$ cat src/rtl/axi_lite_ctrl_regs.sv
// AXI4-Lite control/status register block for the DSP datapath.
// Holds the read-only CORE_ID and DATE words and three read/write control fields
// (fifo_en, sel_source, sel_fir). The datapath consumes the control fields as
// static levels.
//
// Optional feature: define AXI_REGS_SLVERR_EN to make unmapped accesses
// (word index 5..7) respond SLVERR. Without it, every access responds OKAY.
//
// Ports:
//   axi_clk, axi_rst         clock, asynchronous active-high reset
//   s_axi_aw*                write-address channel (only addr[4:2] decoded)
//   s_axi_w*                 write-data channel (control bits live in byte 0)
//   s_axi_b*                 write-response channel
//   s_axi_ar*                read-address channel (only addr[4:2] decoded)
//   s_axi_r*                 read-data channel
//   fifo_en, sel_source, sel_fir   registered control levels to the datapath
module axi_lite_ctrl_regs #(
  parameter int unsigned ADDR_WIDTH   = 40,
  parameter int unsigned DATA_WIDTH   = 32,
  parameter logic [31:0] CORE_ID      = 32'h0000_0000,
  parameter logic [31:0] DATE         = 32'h0000_0000,
  parameter int unsigned SEL_SOURCE_W = 2,
  parameter int unsigned SEL_FIR_W    = 2
) (
  input  logic                      axi_clk,
  input  logic                      axi_rst,
  input  logic [ADDR_WIDTH-1:0]     s_axi_awaddr,
  input  logic                      s_axi_awvalid,
  output logic                      s_axi_awready,
  input  logic [DATA_WIDTH-1:0]     s_axi_wdata,
  input  logic [DATA_WIDTH/8-1:0]   s_axi_wstrb,
  input  logic                      s_axi_wvalid,
  output logic                      s_axi_wready,
  output logic [1:0]                s_axi_bresp,
  output logic                      s_axi_bvalid,
  input  logic                      s_axi_bready,
  input  logic [ADDR_WIDTH-1:0]     s_axi_araddr,
  input  logic                      s_axi_arvalid,
  output logic                      s_axi_arready,
  output logic [DATA_WIDTH-1:0]     s_axi_rdata,
  output logic [1:0]                s_axi_rresp,
  output logic                      s_axi_rvalid,
  input  logic                      s_axi_rready,
  output logic                      fifo_en,
  output logic [SEL_SOURCE_W-1:0]   sel_source,
  output logic [SEL_FIR_W-1:0]      sel_fir
);

  localparam logic [1:0] RESP_OKAY   = 2'b00;
  localparam logic [1:0] RESP_SLVERR = 2'b10;

  localparam logic [2:0] IDX_CORE_ID    = 3'd0;
  localparam logic [2:0] IDX_DATE       = 3'd1;
  localparam logic [2:0] IDX_FIFO_EN    = 3'd2;
  localparam logic [2:0] IDX_SEL_SOURCE = 3'd3;
  localparam logic [2:0] IDX_SEL_FIR    = 3'd4;

`ifdef AXI_REGS_SLVERR_EN
  localparam bit SLVERR_EN = 1'b1;
`else
  localparam bit SLVERR_EN = 1'b0;
`endif

  typedef enum logic [1:0] {WR_IDLE, WR_HAVE_AW, WR_HAVE_W, WR_RESP} wr_state_t;
  typedef enum logic {RD_IDLE, RD_RESP} rd_state_t;

  wr_state_t wr_state;
  rd_state_t rd_state;

  // Holding registers for an AW or W beat that arrived before its partner.
  logic [2:0] aw_idx_q;
  logic [7:0] w_byte_q;
  logic       w_strb0_q;

  logic                  aw_hs, w_hs, ar_hs, wr_fire;
  logic [2:0]            wr_idx;
  logic [7:0]            wr_byte;
  logic                  wr_strb0;
  logic [DATA_WIDTH-1:0] rd_word;

  // Only the decoded address bits and byte 0 of the write data carry meaning.
  logic unused_bits;
  assign unused_bits = ^{s_axi_awaddr[ADDR_WIDTH-1:5], s_axi_awaddr[1:0],
                         s_axi_araddr[ADDR_WIDTH-1:5], s_axi_araddr[1:0],
                         s_axi_wdata[DATA_WIDTH-1:8], s_axi_wstrb[DATA_WIDTH/8-1:1],
                         wr_byte};

  function automatic logic [1:0] resp_for(input logic [2:0] idx);
    return (SLVERR_EN && (idx > IDX_SEL_FIR)) ? RESP_SLVERR : RESP_OKAY;
  endfunction

  assign aw_hs = s_axi_awvalid & s_axi_awready;
  assign w_hs  = s_axi_wvalid & s_axi_wready;
  assign ar_hs = s_axi_arvalid & s_axi_arready;

  // Merge the held beat with the one arriving this cycle.
  assign wr_idx   = (wr_state == WR_HAVE_AW) ? aw_idx_q  : s_axi_awaddr[4:2];
  assign wr_byte  = (wr_state == WR_HAVE_W)  ? w_byte_q  : s_axi_wdata[7:0];
  assign wr_strb0 = (wr_state == WR_HAVE_W)  ? w_strb0_q : s_axi_wstrb[0];

  assign wr_fire = ((wr_state == WR_IDLE)    && aw_hs && w_hs) ||
                   ((wr_state == WR_HAVE_AW) && w_hs) ||
                   ((wr_state == WR_HAVE_W)  && aw_hs);

  // Read mux over current register contents (pre-write on a same-cycle write).
  always_comb begin
    rd_word = '0;
    case (s_axi_araddr[4:2])
      IDX_CORE_ID:    rd_word = DATA_WIDTH'(CORE_ID);
      IDX_DATE:       rd_word = DATA_WIDTH'(DATE);
      IDX_FIFO_EN:    rd_word = DATA_WIDTH'(fifo_en);
      IDX_SEL_SOURCE: rd_word = DATA_WIDTH'(sel_source);
      IDX_SEL_FIR:    rd_word = DATA_WIDTH'(sel_fir);
      default:        rd_word = '0;
    endcase
  end

  // Write channel FSM and control registers.
  always_ff @(posedge axi_clk or posedge axi_rst) begin
    if (axi_rst) begin
      wr_state      <= WR_IDLE;
      s_axi_awready <= 1'b0;
      s_axi_wready  <= 1'b0;
      s_axi_bvalid  <= 1'b0;
      s_axi_bresp   <= RESP_OKAY;
      aw_idx_q      <= '0;
      w_byte_q      <= '0;
      w_strb0_q     <= 1'b0;
      fifo_en       <= 1'b0;
      sel_source    <= '0;
      sel_fir       <= '0;
    end else begin
      case (wr_state)
        WR_IDLE, WR_HAVE_AW, WR_HAVE_W: begin
          if (aw_hs) aw_idx_q <= s_axi_awaddr[4:2];
          if (w_hs) begin
            w_byte_q  <= s_axi_wdata[7:0];
            w_strb0_q <= s_axi_wstrb[0];
          end
          if (wr_fire) begin
            // Control fields all sit in byte 0; other strobes have no effect.
            if (wr_strb0) begin
              case (wr_idx)
                IDX_FIFO_EN:    fifo_en    <= wr_byte[0];
                IDX_SEL_SOURCE: sel_source <= wr_byte[SEL_SOURCE_W-1:0];
                IDX_SEL_FIR:    sel_fir    <= wr_byte[SEL_FIR_W-1:0];
                default:        ;
              endcase
            end
            s_axi_bresp   <= resp_for(wr_idx);
            s_axi_bvalid  <= 1'b1;
            s_axi_awready <= 1'b0;
            s_axi_wready  <= 1'b0;
            wr_state      <= WR_RESP;
          end else if (aw_hs) begin
            s_axi_awready <= 1'b0;
            s_axi_wready  <= 1'b1;
            wr_state      <= WR_HAVE_AW;
          end else if (w_hs) begin
            s_axi_awready <= 1'b1;
            s_axi_wready  <= 1'b0;
            wr_state      <= WR_HAVE_W;
          end else begin
            s_axi_awready <= (wr_state != WR_HAVE_AW);
            s_axi_wready  <= (wr_state != WR_HAVE_W);
          end
        end
        WR_RESP: begin
          if (s_axi_bready) begin
            s_axi_bvalid  <= 1'b0;
            s_axi_awready <= 1'b1;
            s_axi_wready  <= 1'b1;
            wr_state      <= WR_IDLE;
          end
        end
        default: wr_state <= WR_IDLE;
      endcase
    end
  end

  // Read channel FSM.
  always_ff @(posedge axi_clk or posedge axi_rst) begin
    if (axi_rst) begin
      rd_state      <= RD_IDLE;
      s_axi_arready <= 1'b0;
      s_axi_rvalid  <= 1'b0;
      s_axi_rdata   <= '0;
      s_axi_rresp   <= RESP_OKAY;
    end else begin
      case (rd_state)
        RD_IDLE: begin
          if (ar_hs) begin
            s_axi_rdata   <= rd_word;
            s_axi_rresp   <= resp_for(s_axi_araddr[4:2]);
            s_axi_rvalid  <= 1'b1;
            s_axi_arready <= 1'b0;
            rd_state      <= RD_RESP;
          end else begin
            s_axi_arready <= 1'b1;
          end
        end
        RD_RESP: begin
          if (s_axi_rready) begin
            s_axi_rvalid  <= 1'b0;
            s_axi_arready <= 1'b1;
            rd_state      <= RD_IDLE;
          end
        end
        default: rd_state <= RD_IDLE;
      endcase
    end
  end

endmodule

$ cat config.mk
export PLATFORM = ihp-sg13g2
export DESIGN_NAME = axi_lite_ctrl_regs
export DESIGN_NICKNAME = d
export VERILOG_FILES = /design/src/rtl/axi_lite_ctrl_regs.sv
export SDC_FILE = /design/constraint.sdc
export NUM_CORES = 1
export LEC_CHECK = 0
export ABC_AREA = 1
export ABC_CLOCK_PERIOD_IN_PS = 1600
export BUFFER_PORTS_ARGS = -buffer_cell sg13g2_buf_2
export CAP_MARGIN = 20
export CORE_AREA = 18 18 95 98
export DETAILED_ROUTE_END_ITERATION = 10
export DIE_AREA = 0 0 113 116
export PLACE_DENSITY_LB_ADDON = 0.05
export SLEW_MARGIN = 20
export SYNTH_ARGS = -nofsm -noshare
export SYNTH_HDL_FRONTEND = slang
export SYNTH_SLANG_ARGS = --single-unit
$ cat constraint.sdc
create_clock -name axi_clk -period 1.6 [get_ports axi_clk]
set_input_delay 0.08 -clock axi_clk [delete_from_list [all_inputs] [get_ports axi_clk]]
set_output_delay 0.08 -clock axi_clk [all_outputs]
set_load 0.1 [all_outputs]
==> results.tsv, run 1 <==
metric	value	unit
Setup Skew	3.98	ps
FF-to-FF path depth	7	
Reg2Reg Launch Point	wr_state[1]	
ys flop type	dfrbpq_1	
Setup Fix Bufs, Post-CTS	0	
Slew headroom	0.909	
RSZ-0062 raised after global routing	no	
GRT overflow	0	
multi-input logic area	731	um2
IO Port Bufs	27	
initial DRC count	25	
antenna cells	0	
Reg2Reg Setup Slack	600	ps
Sw Share	0.451	
die width	113	um
max-fanout violation count	0	
Pwr per Cell Area	1060	nW/um2
Seq/Total Area, Yosys	0.482	
Synth-to-Final Area Change	16.0	%
Synth top cells by count	34 x buf_1, 25 x nand2_1, 21 x dfrbpq_1	
dominant cells by area after synthesis	dfrbpq_1 48%, buf_1 12%, nand2_1 8.5%, o21ai_1 5.1%, inv_1 4.6%	
TritonCTS Buffers	5	
largest stage delay on the critical path	250	ps
CP Cell Sequence	inv_4 > nand2_1 > nand3_1 > nor2b_2 > nand3_1 > nand2_1 > nand2_1	
via count	898	
Seq pwr share	0.446	
Peak Freq	1.00	GHz
crit path launch	wr_state[1]	
share of total power in combinational logic	0.463	
Syn Inst Count	156	
syn_area_per_cell	13.7	um2
Slew Viols, Final	0	
worst endpoint required time	1680	ps
status	complete, no violations	
vias per std cell	4.68	
crit path time final	997	ps
CTS tree	built	
WP data arrival	1070	ps
initial antenna violation count	0	
tap cell count	0	
DP HPWL	3.38	mm
hold crit path type	in -> reg	
endpoint class of the critical path	flip-flop	
final net count	314	
count leader, synth	buf_1	
Yosys top cell by area	dfrbpq_1	
Placeable Area	5770	um2
post-synth top area share	0.482	
Post-CTS Resized	0	
setup_tns	0	ps
First-pass DRT Iterations	4	
synthesized area	2130	um2
Initial Util	0.370	
# setup viols final	0	
static leakage	210	nW
GRT Total Usage	0.0427	
Sequential Area	1030	um2
area of the die	13100	um2
Peak VDD IR	20100	uV
first-pass GRT wire length	6.11	mm
layout cell share with drive strength beyond 1	0.229	
clk root buf	buf_4	
vias in the first global route	965	
final core occ	0.429	
slowest stage cell on the critical path	dfrbpq_1	
number of placed instances, taps included	184	
CP Max Fanout	8	
Clk pwr share	0.091	
largest net degree at the start of global routing	9	
drt drc	0	
CTS max path bufs	2	
Cell Rows	20	
Yosys reg bits	21	
Final Hold Fails	0	
clk sinks	21	
DR WL/cell	20.7	um
Post-DRT Antenna Nets	0	
Final period util	0.623	
num ports	169	
worst slew pin tran	228	ps
maxcap violations	0	
gp weighted congestion	0.532	
worst skew pair latency	190	ps
Synth Warn #	1	
pre-CTS WS	599	ps
# fillers	385	
WL final	3.97	mm
most used cell, CP	nand2_1	
sw power	1.18	mW
hold_buf cts	0	
die height	116	um
WHS Path Cells	2	
H-tree levels	2	
hold_sp	s_axi_rready	
Netlist cell types	21	
final worst slack	603	ps
Non-Filler Instances	192	
P_int	1.43	mW
CP startpoint kind	flip-flop	
kind of critical path	reg -> reg	
clock-pin slew on the worst setup and hold paths	40	ps
## cells by family (layout without fill, tap and decap cells)
logic type,count (synthesis),in the layout,share of synthesized area
multiplexers,2,2,0.0170
other,1,34,0.00340
buffers and inverters,54,57,0.172
flip-flops,21,21,0.482
AO/OA/AOI/OAI,20,20,0.0875
AND/OR/NAND/NOR,58,58,0.238
## per-stage QoR
step	hold WS, ps	total power, mW	cell area (um2)
finish	34.6	2.61	2470
CTS	28.3	2.64	2470
global placement	229	2.38	2390
detailed placement	232	2.39	2390
floorplan	156	2.18	2370
global route	29.0	2.76	2470
## state kept, by name, indices dropped and copies added (netlist names), 2 cells and up
name         cells
aw_idx_q         3
s_axi_rdata      2
sel_fir          2
sel_source       2
w_byte_q         2
wr_state         2
## worst max-delay path: cells and delay by family (launching register included)
kind / cells / cell delay [ps]
and+or+nand+nor: 6 / 590
DFF: 1 / 250
buffers and inverters: 1 / 50
## power groups by stage
stage	combinational (mW)	clock (mW)	sequential (mW)
floorplan	0.550	0	1.63
global placement	1.21	0	1.17
detailed placement	1.21	0	1.18
CTS	1.22	0.250	1.17
global route	1.30	0.268	1.19
finish	1.21	0.239	1.17
## final timing paths
kind                                 endpoint
worst max-delay path            sel_source[0]
worst min-delay path             s_axi_rvalid
worst max register to register  sel_source[0]
worst min register to register   s_axi_rvalid
max in group asynchronous         wr_state[1]
min in group asynchronous            rd_state
## cell usage in the layout, fill, tap and decap left out
cell type	instances
nand2_1	25
nand2_2	7
nand4_1	3
nand3_1	8
nor2_1	3
nand2b_1	3
a21oi_1	5
nor2_2	2
inv_4	2
o21ai_1	12
tielo	34
and3_1	1
nor2b_2	1
nor3_1	3
mux2_1	2
buf_1	2
a22oi_1	3
dfrbpq_1	21
buf_4	5
nor2b_1	1
inv_1	21
buf_2	27
nand3b_1	1
## area by class of cell
| cell class | count | share of cell area |
|---|---|---|
| Sequential cell | 21 | 0.416 |
| Multi-Input combinational cell | 80 | 0.295 |
| Timing Repair Buffer | 29 | 0.105 |
| Tie cell | 34 | 0.0997 |
| Inverter | 20 | 0.0484 |
| Clock buffer | 5 | 0.0293 |
| Clock inverter | 3 | 0.00660 |
## per-layer routing
layer / vias to the layer above / routed length (um) / track usage
Metal5: - / 0 / 0
Metal3: 2 / 1880 / 0.0767
Metal1: 522 / - / -
Metal4: 0 / 9 / 0
Metal2: 374 / 2080 / 0.0954
Power figures use the tool's default switching activity.
==> run 2: changes to the inputs <==
ABC_CLOCK_PERIOD_IN_PS = 900   (was 1600)
CORE_AREA = 18 18 102 105   (was 18 18 95 98)
DIE_AREA = 0 0 120 123   (was 0 0 113 116)
clock period = 0.9 ns   (was 1.6 ns; I/O delays follow)
==> run 2 against run 1 <==
The flow now finishes with violations (negative setup slack). Flip-flop and latch count did not move. Worst setup slack got worse by 640 ps. Critical path depth unchanged. Register-to-register slack got worse by 640 ps. Final area increased by 7.2%. Non-clock buffer count up 17. Clock power up 79%. Routed wire length rose by 6.8%. Critical path type unchanged. Largest cell class unchanged. Highest routed layer unchanged.
==> results.tsv, run 2 (synthesized netlist as in run 1, its figures left out) <==
metric	value	unit	change
area of the die	14800	um2	+13%
final worst slack	-37.0	ps	-640 ps
DR WL/cell	20.3	um	-1.9%
# fillers	479		+24%
Final period util	1.04		+0.418
most frequent cells in the layout	34 x tielo, 30 x buf_2, 23 x nand2_1, 20 x inv_1, 16 x dfrbpq_1		
gp weighted congestion	0.488		-8.3%
static leakage	273	nW	+30%
Cell Rows	22		+10%
final net count	331		+5.4%
Synth-to-Final Area Change	24.3	%	
GRT overflow	0		unchanged
initial DRC count	39		+56%
Slew Viols, Final	0		unchanged
hold crit path type	in -> reg		
max reg flops	3		unchanged
CP Max Fanout	5		-3
DP Area	2510	um2	+5.1%
antenna cells	0		unchanged
IO Port Bufs	27		unchanged
clk sinks	21		unchanged
die width	120	um	+6.2%
Buf+Inv Stages, Crit Path	1		unchanged
max-fanout violation count	0		unchanged
largest net degree at the start of global routing	9		unchanged
largest stage delay on the critical path	220	ps	-30 ps
failing checks	negative setup slack		
wire length on Metal2	2.39	mm	+15%
GRT Total Usage	0.0410		-0.00171
DP HPWL	3.62	mm	+7.1%
# setup viols final	5		+5
maxcap violations	0		unchanged
endpoint class of the critical path	flip-flop		
initial antenna violation count	0		unchanged
slowest stage cell on the critical path	dfrbpq_2		
RSZ-0062 raised after global routing	yes		
TritonCTS Buffers	5		unchanged
commonest non-fill, non-tap cell in the layout	tielo		
final instance area	2650	um2	+7.2%
CP Cell Sequence	inv_4 > nand2_2 > o21ai_1 > nand2_1 > nor2_2 > nand3_1 > nand2_1		
CP startpoint kind	flip-flop		
first-pass GRT wire length	6.52	mm	+6.6%
WP data arrival	1010	ps	-60 ps
WL final	4.24	mm	+6.8%
Initial Util	0.307		-0.0626
layout cell share with drive strength beyond 1	0.282		+0.0531
Placeable Area	6950	um2	+20%
First-pass DRT Iterations	4		unchanged
worst slew pin tran	226	ps	-1.73 ps
worst endpoint required time	970	ps	-710 ps
via count	946		+5.3%
Setup Skew	5.65	ps	+1.66 ps
H-tree levels	2		unchanged
most used cell, CP	nand2_1		
worst skew pair latency	190	ps	about the same
CTS max path bufs	2		unchanged
crit path time final	937	ps	-60.3 ps
Peak Freq	1.07	GHz	+6.4%
drt drc	0		unchanged
vias in the first global route	1005		+4.1%
tap cell count	0		unchanged
Final Hold Fails	0		unchanged
worst hold slack	39.8	ps	+5.20 ps
kind of critical path	reg -> reg		
clk root buf	buf_4		
Slew headroom	0.910		about the same
Pwr per Cell Area	1830	nW/um2	+73%
family with the most delay on the worst path	simple AND/OR/NAND/NOR gates		
num ports	169		unchanged
Peak VDD IR	21300	uV	+5.7%
clock-pin slew on the worst setup and hold paths	50	ps	about the same
die height	123	um	+6.0%
vias per std cell	4.53		-3.2%
Metal3 WL	1.83	mm	-2.9%
Post-DRT Antenna Nets	0		unchanged
register bank with the most flops	aw_idx_q		
status	complete, but fails checks		
WL Metal4	19	um	+110%
CTS tree	built		
-- run 2: where the power goes --
| part | total, mW | switching, mW | internal, mW |
|---|---|---|---|
| clock network | 0.428 | 0.214 | 0.215 |
| logic | 2.34 | 1.76 | 0.585 |
| registers | 2.08 | 0.181 | 1.90 |
| total | 4.86 | 2.15 | 2.70 |
-- run 2: final timing paths --
| path | startpoint | endpoint | slack, ps | depth (start not counted) |
|---|---|---|---|---|
| max in group asynchronous | axi_rst | sel_fir[0] | 510 | 3 |
| min in group asynchronous | axi_rst | aw_idx_q[0] | 180 | 2 |
| worst min register to register | rd_state | s_axi_rvalid | 280 | 1 |
| worst min-delay path | s_axi_wdata[1] | w_byte_q[1] | 40 | 3 |
| worst max register to register | wr_state[1] | sel_fir[1] | -40 | 7 |
| worst max-delay path | wr_state[1] | sel_fir[1] | -40 | 7 |
-- run 2: layer usage --
layer | track usage | up-vias | share of wire
Metal3 | 0.0654 | 4 | 0.43
Metal4 | 0 | 0 | 0.0045
Metal5 | 0 | - | 0
Metal1 | - | 553 | -
Metal2 | 0.102 | 389 | 0.56
-- run 2: cell type report --
type | instances | area (um2) | share of cell area
clock buffers | 5 | 72.6 | 0.0274
clock inverters | 3 | 16.3 | 0.00616
inverters | 20 | 122 | 0.0458
multi-input cells | 80 | 753 | 0.284
flip-flops and latches | 21 | 1040 | 0.391
tie cells | 34 | 247 | 0.0930
repair buffers | 46 | 405 | 0.153
-- run 2: worst register-to-register path: cells and delay by family (launching register included) --
family                 cells  stage delay, ps
AO/OA/AOI/OAI              1             150
AND/OR/NAND/NOR            5             420
flip-flops                 1             220
buffers and inverters      1              40
-- run 2: what timing repair did --
action / 4_1_cts / 5_1_grt
hold buffers: 1 / 0
setup buffers: 1 / 1
hold endpoints to repair: 1 / 0
pin swaps: 2 / 4
resized for setup: 3 / 5
endpoints found under the setup margin: 5 / 9
-- run 2: per-stage QoR --
stage / total power, mW / setup WS (ps) / instances / util / TNS [ps]
global route: 5.15 / -147 / 209 / 0.382 / -630
finish: 4.86 / -37.0 / 209 / 0.382 / -138
global placement: 4.39 / -74.9 / 198 / 0.361 / -236
detailed placement: 4.41 / -72.4 / 198 / 0.361 / -290
floorplan: 3.90 / -125 / 189 / - / -468
CTS: 4.87 / -45.1 / 208 / 0.378 / -197
==> run 3: changes to the inputs <==
ABC_CLOCK_PERIOD_IN_PS = 1180   (was 900)
CORE_AREA = 18 18 95 98   (was 18 18 102 105)
DIE_AREA = 0 0 113 116   (was 0 0 120 123)
clock period = 1.18 ns   (was 0.9 ns; I/O delays follow)
==> run 3 against run 2 <==
The flow now finishes without violations. Largest power group unchanged. Critical path depth did not move. Non-clock buffer count fell by 16. Count of clock-buffer cells in the layout did not move. Register-to-register slack improved by 200 ps. Largest cell class unchanged. Final area fell by 6.3%. Clock power fell by 23%. Die area fell by 11%.
==> results.tsv, run 3 (synthesized netlist as in run 1, its figures left out) <==
metric	value	unit	change
status	complete, no violations		
worst skew pair latency	190	ps	about the same
clk root buf	buf_4		
P_int	1.96	mW	-28%
WHS Path Cells	2		-1
Cell Rows	20		-9.1%
TritonCTS Buffers	5		unchanged
antenna cells	0		unchanged
first-pass GRT wire length	6.40	mm	-1.8%
most frequent cells in the layout	34 x tielo, 27 x buf_2, 25 x nand2_1, 21 x inv_1, 19 x dfrbpq_1		
Reg2Reg Launch Point	wr_state[0]		
final net count	315		-4.8%
Peak Freq	0.984	GHz	-7.8%
sw power	1.61	mW	-25%
layout cell share with drive strength beyond 1	0.238		-0.0440
Final Hold Fails	0		unchanged
kind of critical path	reg -> reg		
area of the die	13100	um2	-11%
hold_sp	s_axi_rready		
worst endpoint required time	1260	ps	+290 ps
drt drc	0		unchanged
IO Port Bufs	27		unchanged
endpoint class of the critical path	flip-flop		
Synth-to-Final Area Change	16.5	%	
initial antenna violation count	0		unchanged
max-fanout violation count	0		unchanged
Clk pwr share	0.093		+0.005
WP data arrival	1090	ps	+80 ps
CTS tree	built		
GRT Total Usage	0.0453		+0.00437
CP startpoint kind	flip-flop		
DP HPWL	3.43	mm	-5.1%
clk sinks	21		unchanged
GRT overflow	0		unchanged
Metal3 WL	1.78	mm	-2.3%
First-pass DRT Iterations	4		unchanged
H-tree levels	2		unchanged
Final period util	0.861		-0.180
Post-DRT Antenna Nets	0		unchanged
clock-pin slew on the worst setup and hold paths	40	ps	about the same
vias per std cell	4.74		+4.7%
final core occ	0.431		+0.0489
Peak VDD IR	10300	uV	-52%
Placeable Area	5770	um2	-17%
crit path time final	1020	ps	+79.2 ps
static leakage	212	nW	-22%
Reg2Reg Setup Slack	160	ps	+200 ps
Pwr per Cell Area	1430	nW/um2	-22%
Buf+Inv Stages, Crit Path	1		unchanged
RSZ-0062 raised after global routing	no		
initial DRC count	45		+15%
worst slew pin tran	232	ps	+5.17 ps
Slew headroom	0.908		-0.00206
# fillers	378		-21%
CTS max path bufs	2		unchanged
gp weighted congestion	0.509		+4.3%
Worst Hold Path EP	s_axi_rvalid		
DR WL/cell	21.1	um	+4.2%
Post-CTS Resized	0		-3
most used cell, CP	nand2_1		
share of total power in combinational logic	0.462		-0.021
worst hold slack	24.9	ps	-14.9 ps
FF-to-FF path depth	7		unchanged
largest net degree at the start of global routing	9		unchanged
vias in the first global route	984		-2.1%
slowest stage cell on the critical path	dfrbpq_1		
tap cell count	0		unchanged
die width	113	um	-5.8%
commonest non-fill, non-tap cell in the layout	tielo		
largest stage delay on the critical path	250	ps	+30 ps
hold_buf cts	0		-1
family with the most delay on the worst path	simple AND/OR/NAND/NOR gates		
Setup Skew	2.98	ps	-2.66 ps
setup_tns	0	ps	+138 ps
register bank with the most flops	aw_idx_q		
max reg flops	3		unchanged
Slew Viols, Final	0		unchanged
Critical R2R Capture	sel_source[0]		
CP Cell Sequence	inv_4 > nand2_1 > nand3_1 > nor2b_2 > nand3_1 > nand2_1 > nand2_1		
wire length on Metal2	2.28	mm	-4.7%
Initial Util	0.370		+0.0626
CP Max Fanout	8		+3
die height	116	um	-5.7%
num ports	169		unchanged
via count	915		-3.3%
Sw Share	0.451		+0.00730
maxcap violations	0		unchanged
WL Metal4	13	um	-32%
Setup Fix Bufs, Post-CTS	0		-1
# setup viols final	0		-5
Seq pwr share	0.445		+0.016
hold crit path type	in -> reg		
WL final	4.08	mm	-3.8%
## run 3: metal layers
layer | vias to the layer above | part of all wire | GRT usage
Metal1 | 522 | - | -
Metal4 | 0 | 0.0032 | 0
Metal3 | 4 | 0.44 | 0.0705
Metal2 | 389 | 0.56 | 0.115
Metal5 | - | 0 | 0
## run 3: worst max-delay path by stage
stage / slack (ps) / from / depth (start not counted) / end
finish: 160 / wr_state[0] / 7 / sel_source[0]
CTS: 150 / wr_state[0] / 7 / sel_source[0]
detailed placement: 170 / wr_state[0] / 7 / sel_source[0]
global placement: 170 / wr_state[0] / 7 / sel_source[0]
floorplan: 130 / s_axi_wready / 7 / sel_source[0]
global route: 10 / wr_state[0] / 7 / sel_source[0]
## run 3: area by class of cell
type,instances,area (um2),area share
Clock buffer,5,72.6,0.0292
Clock inverter,3,16.3,0.00657
Inverter,20,120,0.0482
Multi-Input combinational cell,80,731,0.294
Sequential cell,21,1030,0.415
Tie cell,34,247,0.0993
Timing Repair Buffer,30,267,0.107
## run 3: metrics by stage
stage	instance area [um2]	instances	worst slack, ps	power, mW
finish	2490	193	164	3.57
global route	2490	193	11.0	3.79
CTS	2490	193	152	3.60
detailed placement	2400	185	165	3.26
global placement	2400	185	172	3.24
floorplan	2380	189	134	2.97
## run 3: power by group through the flow
stage | Combinational (mW) | Sequential, mW | Clock, mW
2_1_floorplan | 0.744 | 2.22 | 0
3_3_place_gp | 1.64 | 1.60 | 0
3_5_place_dp | 1.66 | 1.60 | 0
4_1_cts | 1.66 | 1.59 | 0.345
5_1_grt | 1.79 | 1.62 | 0.372
6_report | 1.65 | 1.59 | 0.331
